`src/rtl/mem_dump_pkg.sv`:
```
// Shared types and constants for the post-run state dump engine.
package mem_dump_pkg;

    typedef enum logic [2:0] {
        IDLE     = 3'd0,
        REG_RD   = 3'd1,
        REG_OUT  = 3'd2,
        MEM_RD   = 3'd3,
        MEM_WAIT = 3'd4,
        MEM_OUT  = 3'd5,
        DONE     = 3'd6
    } dump_state_e;

    localparam int MEM_BYTES  = 4096;
    localparam int WORD_BYTES = 4;
    localparam int LAST_WADDR = MEM_BYTES - WORD_BYTES;

endpackage

```
`src/rtl/byte_word_assembler.sv`:
```
// Collects four little-endian bytes into a 32-bit word; the output already
// reflects a byte being loaded this cycle so the caller can register it at once.
module byte_word_assembler (
    input  logic        clk,
    input  logic        reset,
    input  logic        i_clear,
    input  logic        i_load,
    input  logic [1:0]  i_lane,
    input  logic [7:0]  i_byte,
    output logic [31:0] o_word
);

    logic [3:0][7:0] r_lanes;
    logic [3:0][7:0] w_word;

    // Lane storage, one byte per load
    always_ff @(posedge clk) begin
        if (reset) begin
            r_lanes <= {4{8'h00}};
        end else if (i_clear) begin
            r_lanes <= {4{8'h00}};
        end else if (i_load) begin
            r_lanes[i_lane] <= i_byte;
        end else begin
            r_lanes <= r_lanes;
        end
    end

    // Stored lanes merged with the byte arriving this cycle
    always_comb begin
        w_word = r_lanes;
        if (i_load) begin
            w_word[i_lane] = i_byte;
        end else begin
            w_word = r_lanes;
        end
    end

    assign o_word = w_word;

endmodule

```
`src/rtl/mem_dump_unit.sv`:
```
// Readback engine: streams r0..r(NREG-1) then every memory word, little-endian,
// over a valid/ready port. All outputs are registered from the next-state decode.
module mem_dump_unit
    import mem_dump_pkg::*;
#(
    parameter int ADDR_W = 12,
    parameter int NREG   = 16,
    parameter int REG_W  = 32
) (
    input  logic              clk,
    input  logic              reset,
    input  logic              start,
    output logic              busy,
    output logic              done,
    output logic [3:0]        reg_rd_idx,
    input  logic [REG_W-1:0]  reg_rd_data,
    output logic              mem_rd_en,
    output logic [ADDR_W-1:0] mem_rd_addr,
    input  logic [7:0]        mem_rd_data,
    output logic              out_valid,
    input  logic              out_ready,
    output logic [REG_W-1:0]  out_data,
    output logic [ADDR_W-1:0] out_addr,
    output logic              out_is_reg
);

    localparam logic [ADDR_W-1:0] LAST_WADDR_A = ADDR_W'((2 ** ADDR_W) - WORD_BYTES);
    localparam logic [ADDR_W-1:0] WORD_STEP    = ADDR_W'(WORD_BYTES);
    localparam logic [3:0]        LAST_RIDX    = 4'(NREG - 1);

    dump_state_e       r_state;
    dump_state_e       w_state_nxt;
    logic [3:0]        r_ridx;
    logic [3:0]        w_ridx_nxt;
    logic [ADDR_W-1:0] r_waddr;
    logic [ADDR_W-1:0] w_waddr_nxt;
    logic [1:0]        r_k;
    logic [1:0]        w_k_nxt;

    logic              w_asm_clear;
    logic              w_asm_load;
    logic [1:0]        w_asm_lane;
    logic [31:0]       w_asm_word;

    logic              r_busy;
    logic              r_done;
    logic              r_mem_rd_en;
    logic [ADDR_W-1:0] r_mem_rd_addr;
    logic              r_out_valid;
    logic              r_out_is_reg;
    logic [REG_W-1:0]  r_out_data;
    logic [ADDR_W-1:0] r_out_addr;

    byte_word_assembler u_asm (
        .clk     (clk),
        .reset   (reset),
        .i_clear (w_asm_clear),
        .i_load  (w_asm_load),
        .i_lane  (w_asm_lane),
        .i_byte  (mem_rd_data),
        .o_word  (w_asm_word)
    );

    // Next-state, counter and byte-capture decode
    always_comb begin
        w_state_nxt = r_state;
        w_ridx_nxt  = r_ridx;
        w_waddr_nxt = r_waddr;
        w_k_nxt     = r_k;
        w_asm_clear = 1'b0;
        w_asm_load  = 1'b0;
        w_asm_lane  = 2'd0;
        case (r_state)
            IDLE: begin
                if (start) begin
                    w_state_nxt = REG_RD;
                    w_ridx_nxt  = 4'd0;
                    w_waddr_nxt = {ADDR_W{1'b0}};
                    w_k_nxt     = 2'd0;
                    w_asm_clear = 1'b1;
                end else begin
                    w_state_nxt = IDLE;
                end
            end
            REG_RD: begin
                w_state_nxt = REG_OUT;
            end
            REG_OUT: begin
                if (out_ready) begin
                    if (r_ridx == LAST_RIDX) begin
                        w_state_nxt = MEM_RD;
                        w_waddr_nxt = {ADDR_W{1'b0}};
                        w_k_nxt     = 2'd0;
                    end else begin
                        w_state_nxt = REG_RD;
                        w_ridx_nxt  = r_ridx + 4'd1;
                    end
                end else begin
                    w_state_nxt = REG_OUT;
                end
            end
            MEM_RD: begin
                // Data returns one cycle late, so slot k holds byte k-1
                w_asm_load = (r_k != 2'd0);
                w_asm_lane = r_k - 2'd1;
                if (r_k == 2'd3) begin
                    w_state_nxt = MEM_WAIT;
                end else begin
                    w_k_nxt = r_k + 2'd1;
                end
            end
            MEM_WAIT: begin
                w_asm_load  = 1'b1;
                w_asm_lane  = 2'd3;
                w_state_nxt = MEM_OUT;
            end
            MEM_OUT: begin
                if (out_ready) begin
                    if (r_waddr == LAST_WADDR_A) begin
                        w_state_nxt = DONE;
                    end else begin
                        w_state_nxt = MEM_RD;
                        w_waddr_nxt = r_waddr + WORD_STEP;
                        w_k_nxt     = 2'd0;
                    end
                end else begin
                    w_state_nxt = MEM_OUT;
                end
            end
            DONE: begin
                w_state_nxt = IDLE;
            end
            default: begin
                w_state_nxt = IDLE;
            end
        endcase
    end

    // State, counters and output registers
    always_ff @(posedge clk) begin
        if (reset) begin
            r_state       <= IDLE;
            r_ridx        <= 4'd0;
            r_waddr       <= {ADDR_W{1'b0}};
            r_k           <= 2'd0;
            r_busy        <= 1'b0;
            r_done        <= 1'b0;
            r_mem_rd_en   <= 1'b0;
            r_mem_rd_addr <= {ADDR_W{1'b0}};
            r_out_valid   <= 1'b0;
            r_out_is_reg  <= 1'b0;
            r_out_data    <= {REG_W{1'b0}};
            r_out_addr    <= {ADDR_W{1'b0}};
        end else begin
            r_state      <= w_state_nxt;
            r_ridx       <= w_ridx_nxt;
            r_waddr      <= w_waddr_nxt;
            r_k          <= w_k_nxt;
            r_busy       <= (w_state_nxt != IDLE) && (w_state_nxt != DONE);
            r_done       <= (w_state_nxt == DONE);
            r_mem_rd_en  <= (w_state_nxt == MEM_RD);
            r_out_valid  <= (w_state_nxt == REG_OUT) || (w_state_nxt == MEM_OUT);
            r_out_is_reg <= (w_state_nxt == REG_OUT);
            // Address holds its last value between bursts so it never wraps to 0
            if (w_state_nxt == MEM_RD) begin
                r_mem_rd_addr <= w_waddr_nxt + {{(ADDR_W-2){1'b0}}, w_k_nxt};
            end else begin
                r_mem_rd_addr <= r_mem_rd_addr;
            end
            case (w_state_nxt)
                REG_OUT: r_out_addr <= {{(ADDR_W-4){1'b0}}, w_ridx_nxt};
                MEM_OUT: r_out_addr <= w_waddr_nxt;
                default: r_out_addr <= r_out_addr;
            endcase
            case (r_state)
                REG_RD:   r_out_data <= reg_rd_data;
                MEM_WAIT: r_out_data <= REG_W'(w_asm_word);
                default:  r_out_data <= r_out_data;
            endcase
        end
    end

    assign busy        = r_busy;
    assign done        = r_done;
    assign reg_rd_idx  = r_ridx;
    assign mem_rd_en   = r_mem_rd_en;
    assign mem_rd_addr = r_mem_rd_addr;
    assign out_valid   = r_out_valid;
    assign out_is_reg  = r_out_is_reg;
    assign out_data    = r_out_data;
    assign out_addr    = r_out_addr;

endmodule
```
`config.mk`:
```
export PLATFORM = asap7
export DESIGN_NAME = mem_dump_unit
export DESIGN_NICKNAME = d
export VERILOG_FILES = /design/src/rtl/mem_dump_pkg.sv /design/src/rtl/byte_word_assembler.sv /design/src/rtl/mem_dump_unit.sv
export SDC_FILE = /design/constraint.sdc
export NUM_CORES = 1
export LEC_CHECK = 0
export BUFFER_PORTS_ARGS = -buffer_cell BUFx2_ASAP7_75t_R
export CORE_UTILIZATION = 40
export CORNER = TC
export CTS_CLUSTER_SIZE = 20
export DETAILED_ROUTE_END_ITERATION = 12
export SYNTH_ARGS = -nofsm -noshare
export SYNTH_HDL_FRONTEND = slang
export SYNTH_SLANG_ARGS = --single-unit
```
`constraint.sdc`:
```
# times in ps, capacitances in fF
create_clock -name clk -period 610 [get_ports clk]
set_input_delay 122 -clock clk [delete_from_list [all_inputs] [get_ports clk]]
set_output_delay 122 -clock clk [all_outputs]
set_load 1 [all_outputs]
```
Yosys cells after proc, flatten, opt, wreduce, memory -nomap -nowiden
Index checks and enable logic that the tools add are counted.

Mux-type cells: 34. Divide/modulo/power cells: 0. Multipliers: 0. Magnitude comparators: 2. Bitwise gates (word level): 0. Equality and inequality tests: 13. Reduce and logical (&&, ||, !) cells: 9. Add/sub/neg operators: 5. Shift operators: 0.

Operators with widths (count): 32-bit one-hot mux with 2 select lines (1); 12-bit 2-to-1 mux (5); 12-bit one-hot mux with 3 select lines (1); 32-bit bitwise mux (1); 32-bit 2-to-1 mux (1); 12-bit one-hot mux with 2 select lines (1); 3-bit one-hot mux with 6 select lines (1); 8-bit demux with 2-bit select (1); 2-bit 2-to-1 mux (7); 12-bit by 2-bit adder with 12-bit output (1); 12-bit by 3-bit adder with 12-bit output (second input constant) (1); 12-bit == test (second input constant) (1); 3-bit by 2-bit == test with 1-bit output (second input constant) (4); 3-bit == test (second input constant) (4); 3-bit 2-to-1 mux (4); 4-bit 2-to-1 mux (3); 8-bit 2-to-1 mux (1); 2-bit one-hot mux with 4 select lines (1); 4-bit one-hot mux with 2 select lines (1); 2-bit nonzero test (3); 4-bit by 1-bit adder with 4-bit output (second input constant) (1); 4-bit == test (second input constant) (1); 2-bit one-hot mux with 2 select lines (1); 3-bit by 1-bit == test with 1-bit output (second input constant) (1); other kinds (13) (16).

Memories kept: 0. Flip-flop bits (word level): 114. Logic and storage cells: 79. Bits in writable memories: 0. Bits in read-only memories: 0. Latch bits: 0.

Logic depth before layout (Yosys ltp)
Gate-level depths: netlist of run 1.

Word-level depth: 9. Gate-level depth with buffers: 13.

Modules after synthesis
Synthesis of run 1 repeated with hierarchy kept, for this count alone.

Cells, all modules: 737. Area, all modules: 90.469 um^2.

Modules (own cells, without submodules): mem_dump_unit (area an instance 66.222 um^2, cells each 554, times used 1); byte_word_assembler (area an instance 24.247 um^2, cells each 183, times used 1).

Worst setup path after synthesis of run 1
OpenSTA, ideal clock, no wires.

Kind: register -> register. Start: register r_waddr[4]. End: register r_mem_rd_addr[8] (netlist: mem_rd_addr[8]). Arrival: 492.0 ps. Path buffers: 1. Required time: 603.6 ps. Setup slack: 111.6 ps. Period minus slack after synthesis: 498.4 ps. Stages on the path, launching flop included: 13. Cells stage by stage: DFFHQNx1 -> OR4x1 -> OR4x1 -> BUFx6f -> AO21x1 -> AND2x2 -> OA22x2 -> INVx1 -> FAx1 -> AO221x1 -> OR5x1 -> OA211x2 -> AO221x1.

Cells in the longest elaborated chain, start to end: 5. Elaborated cells between the ends (all ways): 16.

RTL lines: start: declaration (line mem_dump_unit.sv:35) `logic [ADDR_W-1:0] r_waddr;`; start signal: assignment (line mem_dump_unit.sv:144) `r_waddr <= {ADDR_W{1'b0}};`; start signal: assignment (line mem_dump_unit.sv:157) `r_waddr <= w_waddr_nxt;`; 12-bit == test (line mem_dump_unit.sv:119) `if (r_waddr == LAST_WADDR_A) begin`; 2-bit 2-to-1 mux (line mem_dump_unit.sv:119); 2-bit 2-to-1 mux (line mem_dump_unit.sv:118) `if (out_ready) begin`; 2-bit one-hot mux with 4 select lines (line mem_dump_unit.sv:73) `case (r_state)`; net w_k_nxt[1] (line mem_dump_unit.sv:38) `logic [1:0] w_k_nxt;`; 12-bit by 2-bit adder with 12-bit output (line mem_dump_unit.sv:166) `r_mem_rd_addr <= w_waddr_nxt + {{(ADDR_W-2){1'b0}}, w_k_nxt};`; end signal: assignment (line mem_dump_unit.sv:149) `r_mem_rd_addr <= {ADDR_W{1'b0}};`; end signal: assignment (line mem_dump_unit.sv:166); end signal: assignment (line mem_dump_unit.sv:168) `r_mem_rd_addr <= r_mem_rd_addr;`; end: declaration (line mem_dump_unit.sv:48) `logic [ADDR_W-1:0] r_mem_rd_addr;`.

The timed path passes the listed nets, and every way through them passes these cells. A chain may end at the register's enable or synchronous reset.

Final worst setup path of run 1
Start: register r_state[1]. End: register r_mem_rd_addr[8] (netlist: mem_rd_addr[8]).

Cells in the longest elaborated chain, start to end: 3. Elaborated cells between the ends (all ways): 12.

RTL lines: start: declaration (line mem_dump_unit.sv:31) `dump_state_e r_state;`; start signal: assignment (line mem_dump_unit.sv:155) `r_state <= w_state_nxt;`; 3-bit == test, or another cell as far along (line mem_dump_unit.sv:73); 2-bit one-hot mux with 4 select lines * (line mem_dump_unit.sv:73); net w_k_nxt[1] (line mem_dump_unit.sv:38); 12-bit by 2-bit adder with 12-bit output * (line mem_dump_unit.sv:166).

The timed path passes the listed nets; every way through them passes the cells marked *.

==> results of run 1 <==
[final cells by class]
cell class	instances	area, sq um	share of cell area
Multi-Input combinational cell	378	42.2	0.465
Sequential cell	106	30.9	0.341
Timing Repair Buffer	116	8.63	0.0952
Inverter	85	3.72	0.0410
Tap cell	104	3.03	0.0334
Clock buffer	12	1.53	0.0169
Clock inverter	4	0.656	0.00723
[layer usage]
| layer | up-vias | track usage | part of all wire |
|---|---|---|---|
| M1 | 2294 | - | - |
| M2 | 3146 | 0.207 | 0.43 |
| M3 | 356 | 0.148 | 0.44 |
| M4 | 79 | 0.0182 | 0.085 |
| M5 | 0 | 0.0329 | 0.047 |
| M6 | 0 | 0 | 0 |
| M7 | - | 0 | 0 |
[placed cells by master, fill, tap and decap left out, types with 5 or more instances in the layout]
master and n:
AND4x1_ASAP7_75t_R 6, OR2x2_ASAP7_75t_R 7, OA211x2_ASAP7_75t_R 55, NAND2x1_ASAP7_75t_R 61, BUFx2_ASAP7_75t_R 108, AND2x2_ASAP7_75t_R 21
NOR3x1_ASAP7_75t_R 5, OAI21x1_ASAP7_75t_R 5, OAI22x1_ASAP7_75t_R 7, OR5x1_ASAP7_75t_R 6, INVx1_ASAP7_75t_R 85, OR3x1_ASAP7_75t_R 21
AOI221x1_ASAP7_75t_R 5, AOI211x1_ASAP7_75t_R 27, AND3x1_ASAP7_75t_R 12, AO21x1_ASAP7_75t_R 15, BUFx4_ASAP7_75t_R 9, AOI21x1_ASAP7_75t_R 13
AO32x1_ASAP7_75t_R 5, OA21x2_ASAP7_75t_R 29, OR4x1_ASAP7_75t_R 9, NOR2x1_ASAP7_75t_R 35, AO22x1_ASAP7_75t_R 10, BUFx3_ASAP7_75t_R 7
AO221x1_ASAP7_75t_R 7, DFFHQNx1_ASAP7_75t_R 106
[worst max path at each step]
| stage | slack, ps | end |
|---|---|---|
| 2_1_floorplan | 112 | mem_rd_addr[8]$_SDFFE_PP0P_ |
| 3_3_place_gp | 68 | mem_rd_addr[8]$_SDFFE_PP0P_ |
| 3_5_place_dp | 62 | mem_rd_addr[8]$_SDFFE_PP0P_ |
| 4_1_cts | 90 | mem_rd_addr[8]$_SDFFE_PP0P_ |
| 5_1_grt | 70 | mem_rd_addr[8]$_SDFFE_PP0P_ |
| 6_report | 86 | mem_rd_addr[8]$_SDFFE_PP0P_ |
[power groups by stage]
stage               clock, mW  sequential, mW  combinational [mW]
floorplan                   0           0.225              0.0393
global placement            0           0.226              0.0534
detailed placement          0           0.226              0.0537
CTS                     0.128           0.217              0.0539
global route            0.134           0.218              0.0566
finish                  0.127           0.217              0.0533
[cells by family (layout without fill, tap and decap cells)]
logic type,count (synthesis),in the layout,synth area share
adder cells (fa/ha/maj),1,1,0.00255
AO/OA/AOI/OAI,186,186,0.299
XOR/XNOR,5,5,0.0100
buffers and inverters,130,217,0.0882
flip-flops,106,106,0.385
AND/OR/NAND/NOR,186,186,0.215
[per-stage QoR]
step,setup slack [ps],hold slack [ps]
after global routing,69.6,54.2
final,85.8,51.9
after floorplan,112,51.0
after detailed placement,62.2,53.2
after CTS,89.5,52.6
after global placement,67.8,52.9
==> Implementation_results.wiki, run 1 <==
{| class="wikitable"
! Metric !! Value
|-
| Result of the run || completed
|-
| Depth of the worst register-to-register path || 11
|-
| Leading post-synthesis cells by cell area || DFFHQNx1_ASAP7_75t_R (39%), OA211x2_ASAP7_75t_R (8.0%), NAND2x1_ASAP7_75t_R (6.7%)
|-
| Clk pin slew, worst setup/hold paths || 32 ps
|-
| Clock network fraction of total power || 0.319
|-
| Initial standard-cell utilization of the core || 0.405
|-
| Area of the mapped netlist || 80.2 sq um
|-
| CTS sink cnt || 106
|-
| Area share of the leading cell type in the synthesized netlist || 0.385
|-
| Pin count of the biggest net entering global routing || 33
|-
| Part of the cycle the worst path needs || 0.859
|-
| Synthesis-to-layout area growth || 13.1%
|-
| Part of the Yosys area used for sequential elements || 0.385
|-
| Seq cells post-synth || 106
|-
| CTS Hold Bufs || 0
|-
| Tot Pwr || 0.397 mW
|-
| Stage delay of the slowest cell on the critical path || 98 ps
|-
| Routability cong. || 0.544
|-
| Count of placed standard cells in the final layout, fillers left out || 805
|-
| Worst hold start || out_addr[3]$_SDFFE_PP0P_
|-
| Start point of the critical path || r_state[1]$_SDFF_PP0_
|-
| Wire length per cell || 2.21 um
|-
| Seq pwr share || 0.547
|-
| Cell area after layout || 90.7 sq um
|-
| Fraction of synthesis flops using an asynchronous set or reset pin || 0
|-
| Drt first-iter violations || 144
|-
| Most common cell on crit path || AO221x1_ASAP7_75t_R
|-
| Top cell types by occurrence after synthesis || DFFHQNx1_ASAP7_75t_R (106), INVx1_ASAP7_75t_R (85), NAND2x1_ASAP7_75t_R (61), OA211x2_ASAP7_75t_R (55), BUFx2_ASAP7_75t_R (44)
|-
| Largest area contributor in the netlist || DFFHQNx1_ASAP7_75t_R
|-
| Switching share of power || 0.273
|-
| Hold Path End || out_addr[3]$_SDFFE_PP0P_
|-
| M2 wire length || 762 um
|-
| Critical path's top delay family || compound AO/OA/AOI/OAI gates
|-
| Logic gate share of total power || 0.134
|-
| Maximum fanout count along the critical path || 15
|-
| Iteration count of the initial detailed-routing pass || 4
|-
| Global-route wire length before repair || 2.79 mm
|-
| Antenna cells || 0
|-
| Most common cell in the synthesized netlist || DFFHQNx1_ASAP7_75t_R
|-
| Maximum vdd ir drop || 1330 uV
|-
| Post-cts resize count || 0
|-
| Via count of the first global-routing pass || 5354
|-
| Critical path capture point type || flop
|-
| Share of cells above drive strength 1 || 0.367
|-
| Worst reg2reg setup slack || 86 ps
|-
| Final clock skew || 4.67 ps
|-
| Number of warnings printed during yosys synthesis || 1
|-
| Leakage power summed over all cells || 80.6 nW
|-
| Count of final hold-check violations || 0
|-
| Via density || 7.30
|-
| Clock buffers created by TritonCTS || 9
|-
| Area enclosed by the die boundary || 261 sq um
|-
| Switching Power || 0.108 mW
|-
| Buffers & Inverters on Critical Path || 1
|-
| Post-CTS setup repair buffer count || 0
|-
| Total via count in the routed design || 5875
|-
| Post-synthesis instance total || 614
|-
| Maxcap violations || 0
|-
| Remaining Overflow, GRT || 0
|-
| Worst min-delay path category || flop to flop
|-
| Overall fraction of global-route tracks in use || 0.0826
|-
| Number of flip-flops under the largest register name || 32
|-
| Wirelength, routed || 1.78 mm
|-
| H-tree lvl count || 3
|-
| Post-route ant nets || 0
|-
| Leading register cell type out of synthesis || DFFHQNx1_ASAP7_75t_R
|-
| Hold path depth || 1
|-
| Post-synthesis average cell area || 0.131 sq um
|-
| Final #Nets || 741
|-
| Chip Height || 16.2 um
|-
| # IOs || 109
|-
| Post-DP HPWL || 1.31 mm
|-
| Die extent in x || 16.2 um
|-
| Clock tree from TritonCTS || built
|-
| Post-place instance area || 88.5 sq um
|-
| Filler cell count in the final layout || 1020
|-
| Number of distinct library cells after synthesis || 37
|-
| M3 wire length || 778 um
|-
| PwrDens || 4380 mW/mm^2
|-
| Cell with the largest stage delay on the worst path || DFFHQNx1_ASAP7_75t_R
|-
| Critical Setup Path Class || flop to flop
|-
| Final Core Density || 0.458
|-
| Core box area || 198 sq um
|-
| Root buffer selected by CTS || BUFx4_ASAP7_75t_R
|-
| Wire length on M4 || 152 um
|-
| Logic depth of the worst path, buffers included || 11
|-
| End of the worst register-to-register path || mem_rd_addr[8]$_SDFFE_PP0P_
|-
| Buffers on Ports || 108
|-
| Transition time of the tightest slew-check pin || 236 ps
|-
| Cell-by-cell trace of the critical path || AND4x1 -> AOI21x1 -> NAND2x1 -> AND2x2 -> OA22x2 -> INVx1 -> FAx1 -> AO221x1 -> OR5x1 -> OA211x2 -> AO221x1
|-
| Clock buffer depth || 2
|-
| Reg-to-Reg Start || r_state[1]$_SDFF_PP0_
|-
| Setup tns final || 0 ps
|-
| Worst-Skew Late Latency || 68 ps
|-
| CP Launch Type || flop
|-
| Normalized max-slew margin || 0.262
|-
| P_int || 0.289 mW
|-
| Standard-cell rows || 52
|-
| Max-slew violations || 0
|-
| Setup repair after global routing missed its margin || no
|-
| Net count after synthesis || 659
|-
| Required arrival time at the worst endpoint || 676 ps
|-
| Final setup viols || 0
|-
| DRC violations left || 0
|-
| Arrival @ worst endpoint || 590 ps
|-
| Top achievable clock speed || 1910 MHz
|-
| # placed instances || 789
|-
| Fin crit period || 524 ps
|}
(Power assumes the default switching activity.)
==> run 2: changes to the inputs <==
Clock period 610 ps to 670 ps, I/O delays scaled along.
==> run 2 against run 1 <==
Compared with the run above: clock skew is 0.26 ps higher; flip-flop and latch count stayed put; sequential share of layout area is 0.15 points higher; die area stayed put; final cell count is 0.37% lower; hold slack better by 0.55 ps; critical path depth stayed put; sequential power is 9.2% lower; core utilization is 0.21 points lower; non-clock buffer count is 2 lower; critical endpoint unchanged.
==> Implementation_results.wiki, run 2 (same netlist as run 1, synthesis figures left out) <==
{| class="wikitable"
! Metric !! Value
|-
| Result of the run || completed
|-
| Die extent in x || 16.2 um (unchanged)
|-
| # placed instances || 787 (-0.25%)
|-
| Stage delay of the slowest cell on the critical path || 78 ps (-20 ps)
|-
| Clock tree from TritonCTS || built
|-
| Wirelength, routed || 1.78 mm (+0.28%)
|-
| Final clock skew || 4.93 ps (+0.258 ps)
|-
| Clk pin slew, worst setup/hold paths || 31 ps (about the same)
|-
| Share of cells above drive strength 1 || 0.364 (-0.00272)
|-
| DRC violations left || 0 (unchanged)
|-
| Setup repair after global routing missed its margin || no
|-
| Commonest cells after routing, fill and taps aside || BUFx2_ASAP7_75t_R (108), DFFHQNx1_ASAP7_75t_R (106), INVx1_ASAP7_75t_R (85)
|-
| CTS sink cnt || 106 (unchanged)
|-
| Overall fraction of global-route tracks in use || 0.0825 (about the same)
|-
| Standard-cell rows || 52 (unchanged)
|-
| Pin count of the biggest net entering global routing || 58 (+76%)
|-
| Part of the cycle the worst path needs || 0.824 (-0.0351)
|-
| Area enclosed by the die boundary || 261 sq um (unchanged)
|-
| Most common cell after layout, fill and taps aside || BUFx2_ASAP7_75t_R
|-
| Post-route ant nets || 0 (unchanged)
|-
| Via count of the first global-routing pass || 5387 (+0.62%)
|-
| Remaining Overflow, GRT || 0 (unchanged)
|-
| Top achievable clock speed || 1810 MHz (-5.1%)
|-
| Critical Setup Path Class || flop to flop
|-
| Synthesis-to-layout area growth || 12.6%
|-
| Total via count in the routed design || 5833 (-0.71%)
|-
| Final #Nets || 739 (-0.27%)
|-
| Setup Slack @ Placement || 108 ps (+45.7 ps)
|-
| Count of final hold-check violations || 0 (unchanged)
|-
| Slack of the critical path || 118 ps (+32.0 ps)
|-
| Maximum fanout count along the critical path || 12 (-3)
|-
| Initial standard-cell utilization of the core || 0.405 (unchanged)
|-
| Cell-by-cell trace of the critical path || OR4x1 -> OR4x1 -> AO21x1 -> AND2x2 -> OA22x2 -> INVx1 -> FAx1 -> AO221x1 -> OR5x1 -> OA211x2 -> AO221x1
|-
| Leakage power summed over all cells || 79.7 nW (-1.1%)
|-
| Root buffer selected by CTS || BUFx4_ASAP7_75t_R
|-
| Iteration count of the initial detailed-routing pass || 4 (unchanged)
|-
| Maxcap violations || 0 (unchanged)
|-
| Clock buffer depth || 2 (unchanged)
|-
| CP Launch Type || flop
|-
| Worst min-delay path category || flop to flop
|-
| H-tree lvl count || 3 (unchanged)
|-
| Critical path capture point type || flop
|-
| Final setup viols || 0 (unchanged)
|-
| Antenna cells || 0 (unchanged)
|-
| Post-CTS setup repair buffer count || 0 (unchanged)
|-
| Count of placed standard cells in the final layout, fillers left out || 802 (-0.37%)
|-
| CTS Hold Bufs || 0 (unchanged)
|-
| Number of flip-flops under the largest register name || 32 (unchanged)
|-
| Post-cts resize count || 0 (unchanged)
|-
| Buffers on Ports || 108 (unchanged)
|-
| # IOs || 109 (unchanged)
|-
| Cell with the largest stage delay on the worst path || OR4x1_ASAP7_75t_R
|-
| Setup tns final || 0 ps (unchanged)
|-
| Final Core Density || 0.456 (-0.00206)
|-
| Clock buffers created by TritonCTS || 9 (unchanged)
|-
| Global-route wire length before repair || 2.78 mm (-0.50%)
|-
| Maximum vdd ir drop || 1130 uV (-15%)
|-
| Worst-Skew Late Latency || 68 ps (about the same)
|-
| Via density || 7.27 (-0.34%)
|-
| Drt first-iter violations || 155 (+7.6%)
|-
| Routability cong. || 0.534 (-1.8%)
|-
| PwrDens || 3930 mW/mm^2 (-10%)
|-
| Fin crit period || 552 ps (+28.0 ps)
|-
| Arrival @ worst endpoint || 618 ps (+28 ps)
|-
| Normalized max-slew margin || 0.494 (+0.231)
|-
| Wire length per cell || 2.22 um (+0.66%)
|-
| Post-DP HPWL || 1.29 mm (-1.2%)
|-
| Max-slew violations || 0 (unchanged)
|-
| Required arrival time at the worst endpoint || 736 ps (+60 ps)
|-
| Chip Height || 16.2 um (unchanged)
|-
| Core box area || 198 sq um (unchanged)
|-
| Transition time of the tightest slew-check pin || 162 ps (-74.0 ps)
|}
run 2: cell types whose count changed in the layout (fill, tap and decap cells not counted), sizes merged:
| cell | change |
|---|---|
| INV | -1 |
| BUF | -2 |
run 2: worst max-delay path, delay by kind of cell (launching register included):
kind / cells / cell delay [ps]
buffers and inverters: 1 / 19
adder cells (fa/ha/maj): 1 / 35
flip-flops: 1 / 75
AO/OA/AOI/OAI: 5 / 197
AND/OR/NAND/NOR: 4 / 222
run 2: cell type report:
cell class | count | area (sq um)
fill | 1032 | 108
sequential | 106 | 30.9
inverter | 85 | 3.72
tap | 104 | 3.03
multi-input combinational | 378 | 42.2
timing repair buffer | 114 | 8.40
clock inverter | 3 | 0.569
clock buffer | 12 | 1.44
run 2: worst paths after layout:
kind                                          startpoint  depth (start not counted)                           to  slack (ps)
worst min register to register  out_addr[7]$_SDFFE_PP0P_                          1     out_addr[7]$_SDFFE_PP0P_          52
worst max-delay path               r_waddr[4]$_SDFF_PP0_                         11  mem_rd_addr[8]$_SDFFE_PP0P_         118
worst max register to register     r_waddr[4]$_SDFF_PP0_                         11  mem_rd_addr[8]$_SDFFE_PP0P_         118
worst min-delay path            out_addr[7]$_SDFFE_PP0P_                          1     out_addr[7]$_SDFFE_PP0P_          52
run 2: through the flow:
step	hold slack, ps	instance area (sq um)	total power [mW]
after global placement	53.1	88.3	0.255
after detailed placement	52.6	88.3	0.255
after floorplan	51.0	80.2	0.241
after CTS	52.6	90.3	0.357
final	52.5	90.3	0.355
after global routing	54.8	90.3	0.366
run 2: where the power goes:
part	leakage (nW)	total (mW)	internal (mW)	switching, mW
registers	23.3	0.197	0.194	0.00339
logic	54.1	0.0488	0.0214	0.0273
clock network	2.28	0.109	0.0431	0.0660
total	79.7	0.355	0.258	0.0967
run 2: routing by layer:
metal	GRT usage	vias up	wire [um]
M1	-	2289	-
M2	0.200	3158	757
M3	0.151	313	794
M4	0.0206	73	149
M5	0.0338	0	81
M6	0	0	0
M7	0	-	0
==> run 3: changes to the inputs <==
Settings changed: ABC_AREA from default to 1.
Clock period 670 ps to 481 ps, I/O delays scaled along.
==> run 3 against run 2 <==
Compared with the run above: synthesized area barely moved; register-to-register slack worse by 85 ps; sequential power grew 45%; highest routed layer unchanged; total power is 59% higher; via count shrank 1.9%; die area hardly changed; flip-flop and latch count stayed put; global-route usage is 0.29 points lower; synthesized cell count increased by 8.3%; cell area up 1.7%; core utilization increased by 0.78 points; maximum frequency rose by 23%.
==> Implementation_results.wiki, run 3 <==
{| class="wikitable"
! Metric !! Value
|-
| Post-DP HPWL || 1.31 mm (+1.4%)
|-
| Fraction of synthesis flops using an asynchronous set or reset pin || 0 (unchanged)
|-
| Number of flip-flops under the largest register name || 32 (unchanged)
|-
| Critical path capture point type || flop
|-
| Critical Setup Path Class || flop to flop
|-
| DRC violations left || 0 (unchanged)
|-
| Worst hold start || mem_rd_data[1]
|-
| Switching share of power || 0.258 (-0.0143)
|-
| Buffers & Inverters on Critical Path || 2 (+1)
|-
| CTS Hold Bufs || 0 (unchanged)
|-
| Post-place instance area || 89.5 sq um (+1.4%)
|-
| Transition time of the tightest slew-check pin || 159 ps (-3.13 ps)
|-
| Largest area contributor in the netlist || DFFHQNx1_ASAP7_75t_R
|-
| Clock buffer depth || 2 (unchanged)
|-
| Count of final hold-check violations || 0 (unchanged)
|-
| Chip Height || 16.2 um (about the same)
|-
| Arrival @ worst endpoint || 502 ps (-116 ps)
|-
| Max-slew violations || 0 (unchanged)
|-
| Reg-to-Reg Start || r_state[0]$_SDFF_PP0_
|-
| Area of the mapped netlist || 80.1 sq um (about the same)
|-
| Seq cells post-synth || 106 (unchanged)
|-
| Post-route ant nets || 0 (unchanged)
|-
| Worst-Skew Late Latency || 68 ps (about the same)
|-
| Fin crit period || 448 ps (-104 ps)
|-
| Post-synthesis instance total || 665 (+8.3%)
|-
| Antenna cells || 0 (unchanged)
|-
| Maximum fanout count along the critical path || 6 (-6)
|-
| Maxcap violations || 0 (unchanged)
|-
| Maximum vdd ir drop || 2610 uV (+130%)
|-
| Critical path's top delay family || simple AND/OR/NAND/NOR gates
|-
| Buffers on Ports || 108 (unchanged)
|-
| Setup repair after global routing missed its margin || no
|-
| Initial standard-cell utilization of the core || 0.405 (about the same)
|-
| H-tree lvl count || 3 (unchanged)
|-
| PwrDens || 6140 mW/mm^2 (+56%)
|-
| CP Launch Type || flop
|-
| Clock network fraction of total power || 0.315 (+0.008)
|-
| Via density || 6.57 (-9.7%)
|-
| Post-cts resize count || 0 (unchanged)
|-
| Result of the run || completed
|-
| P_int || 0.419 mW (+62%)
|-
| Count of placed standard cells in the final layout, fillers left out || 871 (+8.6%)
|-
| Pin count of the biggest net entering global routing || 35 (-40%)
|-
| Remaining Overflow, GRT || 0 (unchanged)
|-
| Iteration count of the initial detailed-routing pass || 3 (-1)
|-
| Most common cell on crit path || OAI21x1_ASAP7_75t_R
|-
| Synthesis-to-layout area growth || 14.6%
|-
| Start point of the critical path || r_state[0]$_SDFF_PP0_
|-
| Switching Power || 0.145 mW (+50%)
|-
| Leading post-synthesis cells by cell area || DFFHQNx1_ASAP7_75t_R (39%), AO21x1_ASAP7_75t_R (8.1%), INVx1_ASAP7_75t_R (7.4%)
|-
| Most common cell after layout, fill and taps aside || INVx1_ASAP7_75t_R
|-
| Area share of the leading cell type in the synthesized netlist || 0.386 (about the same)
|-
| # placed instances || 856 (+8.8%)
|-
| Area enclosed by the die boundary || 261 sq um (about the same)
|-
| Core box area || 198 sq um (unchanged)
|-
| Cell-by-cell trace of the critical path || NAND2x2 -> NOR2x1 -> OAI21x1 -> NAND3x1 -> AND2x2 -> OAI21x1 -> INVx1 -> FAx1 -> INVx1 -> OAI21x1 -> NOR3x1 -> NAND3x1 -> XOR2x1 -> AOI21x1
|-
| Top cell types by occurrence after synthesis || INVx1_ASAP7_75t_R (135), DFFHQNx1_ASAP7_75t_R (106), AO21x1_ASAP7_75t_R (74), OA211x2_ASAP7_75t_R (43)
|-
| Cell area after layout || 91.8 sq um (+1.7%)
|-
| Slack of the critical path || 32.6 ps (-85.2 ps)
|-
| Total via count in the routed design || 5721 (-1.9%)
|-
| Post-synthesis average cell area || 0.120 sq um (-7.8%)
|-
| Leading register cell type out of synthesis || DFFHQNx1_ASAP7_75t_R
|-
| Drt first-iter violations || 115 (-26%)
|-
| Leakage power summed over all cells || 86.2 nW (+8.0%)
|-
| Routability cong. || 0.547 (+2.4%)
|-
| Logic gate share of total power || 0.178 (+0.041)
|-
| Clock buffers created by TritonCTS || 9 (unchanged)
|-
| Share of cells above drive strength 1 || 0.357 (-0.00666)
|-
| Global-route wire length before repair || 2.69 mm (-3.0%)
|-
| CTS sink cnt || 106 (unchanged)
|-
| Wire length per cell || 1.94 um (-13%)
|-
| Final clock skew || 5.32 ps (+0.393 ps)
|-
| Stage delay of the slowest cell on the critical path || 85 ps (+7 ps)
|-
| Final Core Density || 0.464 (+0.00781)
|-
| Part of the Yosys area used for sequential elements || 0.386 (about the same)
|-
| Cell with the largest stage delay on the worst path || DFFHQNx1_ASAP7_75t_R
|-
| Root buffer selected by CTS || BUFx4_ASAP7_75t_R
|-
| Setup tns final || 0 ps (unchanged)
|-
| Clock tree from TritonCTS || built
|-
| Commonest cells after routing, fill and taps aside || INVx1_ASAP7_75t_R (135), BUFx2_ASAP7_75t_R (109), DFFHQNx1_ASAP7_75t_R (106)
|-
| Seq pwr share || 0.508 (-0.048)
|-
| Wirelength, routed || 1.69 mm (-5.1%)
|-
| Normalized max-slew margin || 0.504 (+0.00978)
|-
| Standard-cell rows || 52 (unchanged)
|-
| # IOs || 109 (unchanged)
|-
| Setup Slack @ Placement || 33.7 ps (-74.2 ps)
|-
| Final #Nets || 808 (+9.3%)
|-
| Die extent in x || 16.2 um (about the same)
|-
| Clk pin slew, worst setup/hold paths || 30 ps (about the same)
|-
| Number of distinct library cells after synthesis || 33 (-11%)
|-
| Net count after synthesis || 710 (+7.7%)
|-
| Final setup viols || 0 (unchanged)
|-
| Via count of the first global-routing pass || 5541 (+2.9%)
|-
| Part of the cycle the worst path needs || 0.932 (+0.108)
|-
| Post-CTS setup repair buffer count || 0 (unchanged)
|-
| Number of warnings printed during yosys synthesis || 1 (unchanged)
|-
| Required arrival time at the worst endpoint || 534 ps (-201 ps)
|-
| Overall fraction of global-route tracks in use || 0.0796 (-0.00294)
|-
| Top achievable clock speed || 2230 MHz (+23%)
|-
| Most common cell in the synthesized netlist || INVx1_ASAP7_75t_R
|-
| Worst min-delay path category || input port to flop
|}
run 3: path summary, 6_finish.rpt:
| kind | end | slack [ps] | cells after the start |
|---|---|---|---|
| worst min register to register | mem_rd_addr[1]$_SDFFE_PP0P_ | 53 | 1 |
| worst min-delay path | u_asm.r_lanes[17]$_SDFF_PP0_ | 51 | 2 |
| worst max-delay path | mem_rd_addr[8]$_SDFFE_PP0P_ | 33 | 14 |
| worst max register to register | mem_rd_addr[8]$_SDFFE_PP0P_ | 33 | 14 |
run 3: per-stage QoR:
step	total power, mW	hold WS, ps
global route	0.580	47.8
detailed placement	0.399	53.8
global placement	0.399	53.8
finish	0.564	51.4
floorplan	0.371	51.4
CTS	0.568	51.2
run 3: area by class of cell:
| class | count | area, sq um |
|---|---|---|
| repair buffers | 119 | 8.84 |
| clock inverters | 1 | 0.102 |
| well taps | 104 | 3.03 |
| inverters | 146 | 6.58 |
| flip-flops and latches | 106 | 30.9 |
| fillers | 1062 | 106 |
| multi-input cells | 381 | 40.2 |
| clock buffers | 14 | 2.19 |
run 3: kinds of logic after synthesis:
group	Yosys count	synth area share
fa+ha+maj	1	0.00255
flops	106	0.386
buf+inv	178	0.113
compound gates	221	0.294
xor+xnor	8	0.0166
simple gates	151	0.189
run 3: power groups by stage:
stage | clock network (mW) | registers, mW | logic (mW)
after floorplan | 0 | 0.297 | 0.0730
after global placement | 0 | 0.298 | 0.101
after detailed placement | 0 | 0.298 | 0.101
after CTS | 0.180 | 0.286 | 0.102
after global routing | 0.187 | 0.287 | 0.106
final | 0.178 | 0.286 | 0.100
run 3: routing by layer:
metal,wire length [um],track usage,vias up
M3,877,0.178,268
M2,629,0.161,3049
M6,0,0,0
M4,134,0.0279,63
M7,0,0,-
M5,50,0.0157,0
M1,-,-,2341
